`src/rtl/stage_sequencer.sv`:
```
// stage_sequencer: control sequencer for a five-stage multicycle datapath.
// Fetch/Memory wait on ROM/RAM ready and trap to ERROR after WAIT_TIMEOUT
// consecutive not-ready cycles. NOPs retire straight from DECODE. Halt/run
// control and cycle/instruction performance counters are included.
// Register enables and strobes are a Mealy decode of state plus ready inputs.
module stage_sequencer #(
  parameter int CNT_W        = 16,
  parameter int TO_W         = 4,
  parameter int WAIT_TIMEOUT = 15
) (
  input  logic             Clock,
  input  logic             Reset,
  input  logic             NOP_FLAG,
  input  logic             Mem_Access,
  input  logic             Wb_Write,
  input  logic             ROM_Ready,
  input  logic             Mem_Ready,
  input  logic             Halt_Req,
  input  logic             Run,
  output logic [2:0]       Stage,
  output logic             IR_Enable,
  output logic             PC_Enable,
  output logic             RA_Enable,
  output logic             RB_Enable,
  output logic             RZ_Enable,
  output logic             RM_Enable,
  output logic             RY_Enable,
  output logic             RF_WRITE,
  output logic             ROM1_Read,
  output logic             Instr_Done,
  output logic             Halted,
  output logic             Error,
  output logic [CNT_W-1:0] Cycle_Count,
  output logic [CNT_W-1:0] Instr_Count
);

  localparam logic [2:0] S_FETCH     = 3'd0;
  localparam logic [2:0] S_DECODE    = 3'd1;
  localparam logic [2:0] S_EXECUTE   = 3'd2;
  localparam logic [2:0] S_MEMORY    = 3'd3;
  localparam logic [2:0] S_WRITEBACK = 3'd4;
  localparam logic [2:0] S_HALT      = 3'd5;
  localparam logic [2:0] S_ERROR     = 3'd7;

  localparam logic [TO_W-1:0]  WAIT_ONE  = {{(TO_W-1){1'b0}}, 1'b1};
  localparam logic [TO_W-1:0]  WAIT_LIM  = TO_W'(WAIT_TIMEOUT);
  localparam logic [CNT_W-1:0] CNT_ONE   = {{(CNT_W-1){1'b0}}, 1'b1};

  logic [2:0]      state;
  logic [2:0]      next_state;
  logic [TO_W-1:0] wait_cnt;
  logic [TO_W-1:0] next_wait;
  logic [TO_W-1:0] wait_inc;
  logic            wait_hit;
  logic [2:0]      retire_target;

  logic ir_en, pc_en, ra_en, rb_en, rz_en, rm_en, ry_en, rf_wr;
  logic rom_rd, done, halted_st, error_st;

  // The current not-ready cycle would be the WAIT_TIMEOUT-th in a row.
  assign wait_inc      = wait_cnt + WAIT_ONE;
  assign wait_hit      = (wait_inc == WAIT_LIM);
  assign retire_target = Halt_Req ? S_HALT : S_FETCH;

  // Next-state, wait-counter and output decode from state and ready inputs.
  always_comb begin
    next_state = state;
    next_wait  = wait_cnt;
    ir_en      = 1'b0;
    pc_en      = 1'b0;
    ra_en      = 1'b0;
    rb_en      = 1'b0;
    rz_en      = 1'b0;
    rm_en      = 1'b0;
    ry_en      = 1'b0;
    rf_wr      = 1'b0;
    rom_rd     = 1'b0;
    done       = 1'b0;
    halted_st  = 1'b0;
    error_st   = 1'b0;
    case (state)
      S_FETCH: begin
        rom_rd = 1'b1;
        if (ROM_Ready) begin
          ir_en      = 1'b1;
          pc_en      = 1'b1;
          next_state = S_DECODE;
        end else if (wait_hit) begin
          next_state = S_ERROR;
        end else begin
          next_wait = wait_inc;
        end
      end
      S_DECODE: begin
        ra_en = 1'b1;
        rb_en = 1'b1;
        if (NOP_FLAG) begin
          done       = 1'b1;
          next_state = retire_target;
        end else begin
          next_state = S_EXECUTE;
        end
      end
      S_EXECUTE: begin
        rz_en      = 1'b1;
        next_state = S_MEMORY;
      end
      S_MEMORY: begin
        if (!Mem_Access) begin
          next_state = S_WRITEBACK;
        end else if (Mem_Ready) begin
          rm_en      = 1'b1;
          next_state = S_WRITEBACK;
        end else if (wait_hit) begin
          next_state = S_ERROR;
        end else begin
          next_wait = wait_inc;
        end
      end
      S_WRITEBACK: begin
        ry_en      = 1'b1;
        rf_wr      = Wb_Write;
        done       = 1'b1;
        next_state = retire_target;
      end
      S_HALT: begin
        halted_st = 1'b1;
        if (Run) begin
          next_state = S_FETCH;
        end else begin
          next_state = S_HALT;
        end
      end
      S_ERROR: begin
        error_st   = 1'b1;
        next_state = S_ERROR;
      end
      default: begin
        // Unused encoding: treat as a fault and trap.
        error_st   = 1'b1;
        next_state = S_ERROR;
      end
    endcase
    // Any stage change (including every ready cycle) restarts the wait count.
    if (next_state != state) begin
      next_wait = '0;
    end else begin
      next_wait = next_wait;
    end
  end

  // State, wait counter and performance counters; Reset overrides everything.
  always_ff @(posedge Clock) begin
    if (Reset) begin
      state       <= S_FETCH;
      wait_cnt    <= '0;
      Cycle_Count <= '0;
      Instr_Count <= '0;
    end else begin
      state    <= next_state;
      wait_cnt <= next_wait;
      if (state <= S_WRITEBACK) begin
        Cycle_Count <= Cycle_Count + CNT_ONE;
      end
      if (done) begin
        Instr_Count <= Instr_Count + CNT_ONE;
      end
    end
  end

  assign Stage      = state;
  assign IR_Enable  = ir_en     & ~Reset;
  assign PC_Enable  = pc_en     & ~Reset;
  assign RA_Enable  = ra_en     & ~Reset;
  assign RB_Enable  = rb_en     & ~Reset;
  assign RZ_Enable  = rz_en     & ~Reset;
  assign RM_Enable  = rm_en     & ~Reset;
  assign RY_Enable  = ry_en     & ~Reset;
  assign RF_WRITE   = rf_wr     & ~Reset;
  assign ROM1_Read  = rom_rd    & ~Reset;
  assign Instr_Done = done      & ~Reset;
  assign Halted     = halted_st & ~Reset;
  assign Error      = error_st  & ~Reset;

endmodule

```
`config.mk`:
```
export PLATFORM = ihp-sg13g2
export DESIGN_NAME = stage_sequencer
export DESIGN_NICKNAME = d
export VERILOG_FILES = /design/src/rtl/stage_sequencer.sv
export SDC_FILE = /design/constraint.sdc
export NUM_CORES = 1
export LEC_CHECK = 0
export BUFFER_PORTS_ARGS = -buffer_cell sg13g2_buf_2
export CORE_UTILIZATION = 59
export DETAILED_ROUTE_END_ITERATION = 8
export MAX_ROUTING_LAYER = Metal4
export PLACE_DENSITY = 0.94
export SYNTH_ARGS = -nofsm -noshare
export SYNTH_HDL_FRONTEND = slang
export SYNTH_SLANG_ARGS = --single-unit
```
`constraint.sdc`:
```
create_clock -name Clock -period 1.8 [get_ports Clock]
set_clock_uncertainty 0.1 [all_clocks]
set_input_delay 0.27 -clock Clock [delete_from_list [all_inputs] [get_ports Clock]]
set_output_delay 0.27 -clock Clock [all_outputs]
set_load 0.05 [all_outputs]
```
* Word-level counts from Yosys, hierarchy flattened
Cells that the tools add are included.
Word-level totals: logic and storage cells 61, memories 0, output and inout port bits 47, flip-flop bits (word level) 39, input port bits 9, latch bits 0, RAM bits 0, ROM bits 0
Operators by class: bitwise operators 11, divide/modulo/power cells 0, equal/unequal tests 10, shifts and indexed selects 0, multiply operators 0, mux-type cells 27, $add $sub $neg 3, magnitude comparators 1, reduce and logical (&&, ||, !) cells 5
Operators with widths (count):
- $add A16 B1 Y16 const B | 2
- $mux W3 | 7
- $pmux W3 S6 | 1
- $mux W4 | 4
- $mux W1 | 13
- $and A1 B1 Y1 | 10
- $pmux W4 S2 | 1
- $eq A3 B2 Y1 const B | 2
- $eq A3 B3 Y1 const B | 2
- $ne A2 B2 Y1 const B | 3
- $reduce_or A6 Y1 | 1
- $add A4 B1 Y4 const B | 1
- $eq A4 B4 Y1 const B | 1
- $reduce_and A4 Y1 | 1
- $eq A3 B1 Y1 const B | 1
- $le A3 B3 Y1 const B | 1
- $logic_not A3 Y1 | 1
- $ne A3 B3 Y1 | 1
- $pmux W1 S2 | 1
- $reduce_bool A2 Y1 | 1
- $reduce_or A2 Y1 | 1
- $not A1 Y1 | 1

* Depth between registers and ports, before layout
Gate-level depths: netlist of run 1.
depth in word-level cells 8, gate-level depth with buffers 7, gate-level depth less buffers 5

* Worst setup path before layout of run 1
OpenSTA, ideal clock, no wires.
path type register to output, from register state[2], in the netlist Stage[2], to output port PC_Enable, data required time 1430 ps, cell stages (with the launch flop) 6, setup slack -501 ps, buffers on the path 3, arrival time 1931 ps, cells stage by stage dfrbpq_1 buf_8 buf_1 nor4_1 and2_1 buf_1
Between the ends: cells in the longest elaborated chain, start to end 3
Ends and longest elaborated chain:
- from (decl) | line 49 | logic [2:0] state;
- from (signal assigned) | line 160 | state <= next_state;
- $logic_not A3 Y1
- $mux W1
- $and A1 B1 Y1
- to (decl) | line 22 | output logic PC_Enable,
No other way between the ends.

* Worst setup path after layout of run 1
from register state[1], in the netlist Stage[1], to output port RB_Enable
Between the ends: cells in the longest elaborated chain, start to end 3
Ends and longest elaborated chain:
- $eq A3 B1 Y1 | line 81 | case (state)
- $mux W1 | line 81
- $and A1 B1 Y1 | line 175 | assign RB_Enable = rb_en & ~Reset;
- to (decl) | line 24 | output logic RB_Enable,
No other way between the ends.

==> flow_metrics.py, run 1 <==
metrics = {
    "final_layout": {
        "layout_common_cells": "56 x buf_2, 39 x dfrbpq_1, 39 x tiehi, 38 x nor2_1",
        "diodes": 0,
        "multi_input_area_mm2": 0.001872,
        "register_area_mm2": 0.001911,
        "final_common_cell": "buf_2",
        "final_nets": 356,
        "syn2layout_area_growth_pct": 22.28,
        "fin_area_mm2": 0.004830,
        "drive_gt1_share_pct": 19.65,
        "fill_cells": 311,
    },
    "detailed_routing": {
        "drtIter0Drc": 92,
        "drt_wl_total_um": 7305,
        "wl_per_cell_um": 21.11,
        "firstDrtPassIters": 4,
        "vias_per_cell": 5.405,
        "final_antenna_net_count": 0,
        "routed-via-count": 1870,
        "drc": 0,
    },
    "global_routing": {
        "grt_pass1_vias": 1894,
        "grtUsageTotal_pct": 10.57,
        "use_metal3_pct": 11.37,
        "grt_max_degree": 9,
        "grt_pass1_wl_um": 11530,
        "antenna_found_initial": 0,
        "gr-usage-metal2_pct": 20.06,
        "gr-total-overflow": 0,
        "metal4_usage_pct": 0,
        "top_usage_layer": "Metal2",
    },
    "die": {
        "num_io_pins": 56,
        "dieArea_mm2": 0.01365,
        "die_h_um": 116.8,
        "num_rows": 21,
        "core_area_mm2": 0.006439,
        "n_tap_cell": 0,
        "initial_utilization_pct": 61.34,
        "die_w_um": 116.8,
    },
    "synthesis": {
        "syn_inst": 245,
        "yosys_warnings": 1,
        "dominantRegCellSynth": "dfrbpq_1",
        "synth_cell_type_count": 28,
        "syn_area_mm2": 0.003950,
        "synth.avg_cell_area_um2": 16.12,
        "synth-seq-cells": 39,
        "ys_seq_area_share_pct": 48.37,
    },
    "clocking": {
        "numCtsBuffers": 9,
        "path_clk_slew_ps": 40,
        "cts_hold_buf": 0,
        "post-cts-setup-buffers": 0,
        "cts_sinks": 39,
        "clk_path_buf_depth": 2,
        "cts-root-buf": "buf_4",
        "h-tree-depth": 3,
        "insertion_delay_ps": 220,
        "postCtsResizedCells": 0,
        "cts_tree": "done",
    },
    "sta": {
        "tns_ps": 0,
        "setup_violations": 0,
        "worst-slew-pin-transition_ps": 291.2,
        "slew_viol_final": 0,
        "hold_viol": 0,
        "slew-limit-headroom_pct": 88.39,
        "drv_fanout": 0,
        "fmax_mhz": 632.0,
        "period_needed_ps": 1582,
        "rsz0062_at_grt": "no",
        "period_share_pct": 87.90,
    },
    "power_and_ir_drop": {
        "p_clk_share_pct": 20.8,
        "p_int_mw": 1.434,
        "power_mw": 1.755,
        "vdd_drop_max_mv": 2.625,
        "p_seq_share_pct": 68.8,
        "leakagePower_nw": 122.1,
        "switching_power_uw": 321.0,
        "p_comb_share_pct": 10.4,
        "p_sw_share_pct": 18.30,
        "powerDensity_mw_per_mm2": 363.3,
    },
    "run": {
        "drv_cap": 0,
    },
    "min_path": {
        "worstHoldPathType": "in2reg",
    },
    "critical_path": {
        "worstPathMaxFanout": 8,
        "worst-setup-path-type": "reg2out",
        "worstSetupStartpointType": "flop",
        "worst-r2r-setup-slack_ps": 290,
        "crit_arrival_ps": 1210,
        "crit_required_ps": 1430,
        "critical_path.endpoint_type": "output port",
    },
    "placement": {
        "hpwl_um": 5841,
        "routabilityCongestion": 0.7073,
        "numPortBuffers": 55,
        "placed_area_mm2": 0.004694,
    },
    "run_status": {
        "status": "complete, no violations",
    },
}
synthesized netlist by cell type (2+ instances only):
master / number / area (µm²)
a21oi_1: 9 / 81.65
a221oi_1: 2 / 29.03
and2_1: 11 / 99.79
and3_1: 3 / 38.10
and4_1: 5 / 72.58
buf_1: 11 / 79.83
buf_2: 2 / 18.14
buf_8: 2 / 47.17
dfrbpq_1: 39 / 1911
inv_1: 6 / 32.66
nand2_1: 18 / 130.6
nand2b_1: 4 / 36.29
nand3_1: 12 / 108.9
nand3b_1: 2 / 25.40
nand4_1: 7 / 76.20
nor2_1: 38 / 275.8
nor2b_1: 4 / 36.29
nor3_1: 12 / 108.9
nor4_1: 9 / 97.98
o21ai_1: 9 / 81.65
or3_1: 4 / 50.80
xnor2_1: 13 / 188.7
xor2_1: 18 / 261.3
path summary, 6_finish.rpt:
path / startpoint / endpoint / cells after the start
max reg2reg: Stage[1]$_SDFF_PP0_ / wait_cnt[1]$_SDFFE_PP0P_ / 7
max: Stage[1]$_SDFF_PP0_ / RB_Enable / 5
min: NOP_FLAG / Stage[1]$_SDFF_PP0_ / 4
min reg2reg: Cycle_Count[15]$_SDFFE_PP0P_ / Cycle_Count[15]$_SDFFE_PP0P_ / 2
cell type report:
cell class / count / area share, %
clock buffer: 9 / 2.705
tie: 39 / 5.860
timing repair buffer: 68 / 12.32
clock inverter: 1 / 0.1127
inverter: 6 / 0.6762
multi-input combinational: 184 / 38.77
sequential: 39 / 39.56
power by group through the flow:
| stage | Sequential (mW) | Clock, mW | Combinational (mW) |
|---|---|---|---|
| 3_5_place_dp | 1.22 | 0 | 0.181 |
| 6_report | 1.21 | 0.365 | 0.183 |
| 4_1_cts | 1.21 | 0.376 | 0.181 |
| 2_1_floorplan | 1.24 | 0 | 0.115 |
| 3_3_place_gp | 1.22 | 0 | 0.177 |
| 5_1_grt | 1.21 | 0.410 | 0.199 |
state kept, by name, indices dropped and copies added (netlist names):
register	flops
Cycle_Count	16
Instr_Count	16
Stage	3
wait_cnt	4
cell families (layout without fill, tap and decap cells):
group / after synthesis / count (layout) / synth area share, %
flip-flops: 39 / 39 / 48.37
XOR/XNOR: 31 / 31 / 11.39
multiplexers: 1 / 1 / 0.4593
other: 1 / 39 / 0.1837
AO/OA/AOI/OAI: 22 / 22 / 5.558
buffers and inverters: 21 / 84 / 4.502
AND/OR/NAND/NOR: 130 / 130 / 29.54
worst max-delay path, cell delays in order (launching register included):
cell and delay (ps):
dfrbpq_1 250, buf_1 160, inv_1 140, nand2_1 100, nor3_1 140, buf_2 190
layer usage:
metal	wire (µm)	part of all wire (%)
Metal2	4000	55
Metal3	3146	43
Metal4	158	2.2
Metal5	0	0
through the flow:
stage	utilization (%)	hold slack (ps)	std cells	worst slack, ps
final	75.01	211.8	346	217.8
after global routing	75.01	202.5	346	99.39
after CTS	75.01	205.6	346	203.8
after detailed placement	72.89	214.2	336	316.3
after global placement	72.89	208.6	336	361.7
after floorplan	-	222.3	283	-150.1
No activity file was read; power rests on OpenSTA's default activity.
==> run 2, diff against run 1 <==
GPL_TIMING_DRIVEN = 0   (was default)
SKIP_CTS_REPAIR_TIMING = 1   (was default)
SLEW_MARGIN = 5   (was default)
==> flow_metrics.py, run 2 (synthesis gave the netlist of run 1 again) <==
metrics = {
    "critical_path": {
        "critical_path.top_delay_family": "buffers and inverters",
        "r2r-end": "wait_cnt[3]$_SDFFE_PP0P_",
        "worstSetupStartpointType": "flop",
        "slowest_stage": "dfrbpq_1",
        "cp_cell_sequence": "buf_8 > buf_1 > buf_1 > nand2_1 > nor3_1 > buf_1 > buf_2",
        "worst-r2r-setup-slack_ps": 290,
        "worst-setup-path-type": "reg2out",
        "critical_path.endpoint_type": "output port",
        "crit_arrival_ps": 1290,
        "crit_required_ps": 1430,
        "crit_buf_inv": 5,
        "cp_common_cell": "buf_1",
        "cpPeakStageDelay_ps": 210,
        "r2r_cells": 8,
        "r2r_start": "Stage[0]$_SDFF_PP0_",
        "worstPathMaxFanout": 8,
    },
    "min_path": {
        "hold_start": "NOP_FLAG",
        "timing.hold.worst_path_depth": 4,
        "hold_end": "Stage[1]$_SDFF_PP0_",
        "worstHoldPathType": "in2reg",
    },
    "detailed_routing": {
        "vias_per_cell": 5.483,
        "wl_metal2_um": 4014,
        "dr_wl_metal3_um": 3224,
        "final_antenna_net_count": 0,
        "drc": 0,
        "wl_per_cell_um": 20.99,
        "drtIter0Drc": 107,
        "firstDrtPassIters": 4,
        "drt_wl_total_um": 7430,
        "routed-via-count": 1941,
        "dr_wl_metal4_um": 191,
    },
    "final_layout": {
        "final_common_cell": "buf_2",
        "final_nets": 364,
        "syn2layout_area_growth_pct": 24.71,
        "reg_top3": "Cycle_Count (16), Instr_Count (16), wait_cnt (4)",
        "drive_gt1_share_pct": 20.62,
        "layout_common_cells": "58 x buf_2, 39 x dfrbpq_1, 39 x tiehi, 38 x nor2_1",
        "fill_cells": 292,
        "diodes": 0,
        "layoutNonFillerInstCount": 354,
        "final_core_util_pct": 76.50,
    },
    "global_routing": {
        "grt_pass1_wl_um": 12140,
        "grtUsageTotal_pct": 11.03,
        "antenna_found_initial": 0,
        "grt_pass1_vias": 1941,
        "gr-total-overflow": 0,
        "grt_max_degree": 9,
    },
    "sta": {
        "rsz0062_at_grt": "no",
        "worst-slew-pin-transition_ps": 306.0,
        "slew-limit-headroom_pct": 87.79,
        "hold_viol": 0,
        "period_share_pct": 92.18,
        "slew_viol_final": 0,
        "drv_fanout": 0,
        "worst_slack_ps": 140.7,
        "fmax_mhz": 602.7,
        "period_needed_ps": 1659,
        "setup_violations": 0,
    },
    "placement": {
        "numPortBuffers": 54,
        "routabilityCongestion": 0.6864,
        "dp_slack_ps": 142.4,
        "hpwl_um": 5941,
        "place_inst": 344,
    },
    "die": {
        "core_area_mm2": 0.006439,
        "dieArea_mm2": 0.01365,
        "num_io_pins": 56,
        "n_tap_cell": 0,
        "die_w_um": 116.8,
        "die_h_um": 116.8,
        "initial_utilization_pct": 61.34,
        "num_rows": 21,
    },
    "power_and_ir_drop": {
        "vdd_drop_max_mv": 4.291,
        "power_mw": 1.773,
        "leakagePower_nw": 119.4,
        "powerDensity_mw_per_mm2": 359.9,
    },
    "clocking": {
        "numCtsBuffers": 9,
        "cts-root-buf": "buf_4",
        "cts_sinks": 39,
        "h-tree-depth": 3,
        "cts_tree": "done",
        "insertion_delay_ps": 220,
        "path_clk_slew_ps": 40,
        "clk_path_buf_depth": 2,
    },
    "run": {
        "drv_cap": 0,
    },
    "run_status": {
        "status": "complete, no violations",
    },
}
[run 2: changes by cell type in the layout (fill, tap and decap cells not counted)]
cell / delta
buf_8: +2
buf_1: +4
inv_2: +1
inv_1: -1
buf_2: +2
[run 2: worst max path at each step]
stage,from,end,slack (ps),cells after the start
floorplan,Stage[2]$_SDFF_PP0_,PC_Enable,-150,5
global placement,Reset,Instr_Done,300,5
detailed placement,Reset,Instr_Done,140,7
CTS,Stage[1]$_SDFF_PP0_,RB_Enable,30,7
global route,Stage[0]$_SDFF_PP0_,RB_Enable,10,7
finish,Stage[0]$_SDFF_PP0_,RB_Enable,140,7
[run 2: area by class of cell]
cell class	instances	area [µm²]	area share, %
Inverter	6	34.47	0.6998
Tie cell	39	283.0	5.746
Clock inverter	1	5.443	0.1105
Timing Repair Buffer	61	544.3	11.05
Clock buffer	9	130.6	2.652
Buffer	15	145.2	2.947
Multi-Input combinational cell	184	1872	38.01
Sequential cell	39	1911	38.78
[run 2: worst register-to-register path, stage delays in order, from the launching register on]
cell,delay (ps)
dfrbpq_1,210
buf_8,90
buf_1,90
buf_1,190
nand2_1,100
a21oi_1,100
a221oi_1,60
a221oi_1,300
and2_1,150
[run 2: report_power, final]
part	switching, mW	internal [mW]	total (mW)
Combinational	0.131	0.0656	0.196
Sequential	0.0142	1.19	1.21
Clock	0.185	0.185	0.370
Total	0.330	1.44	1.77
[run 2: routing by layer]
layer | part of all wire (%) | track usage, %
Metal5 | 0 | -
Metal4 | 2.6 | 0
Metal3 | 43 | 11.45
Metal2 | 54 | 21.49
[run 2: per-stage QoR]
| step | hold slack [ps] | TNS, ps | instance area (µm²) |
|---|---|---|---|
| detailed placement | 214.0 | 0 | 4785 |
| floorplan | 222.3 | -273.0 | 4244 |
| finish | 219.6 | 0 | 4926 |
| global placement | 210.5 | 0 | 4734 |
| CTS | 205.8 | 0 | 4921 |
| global route | 217.1 | 0 | 4926 |
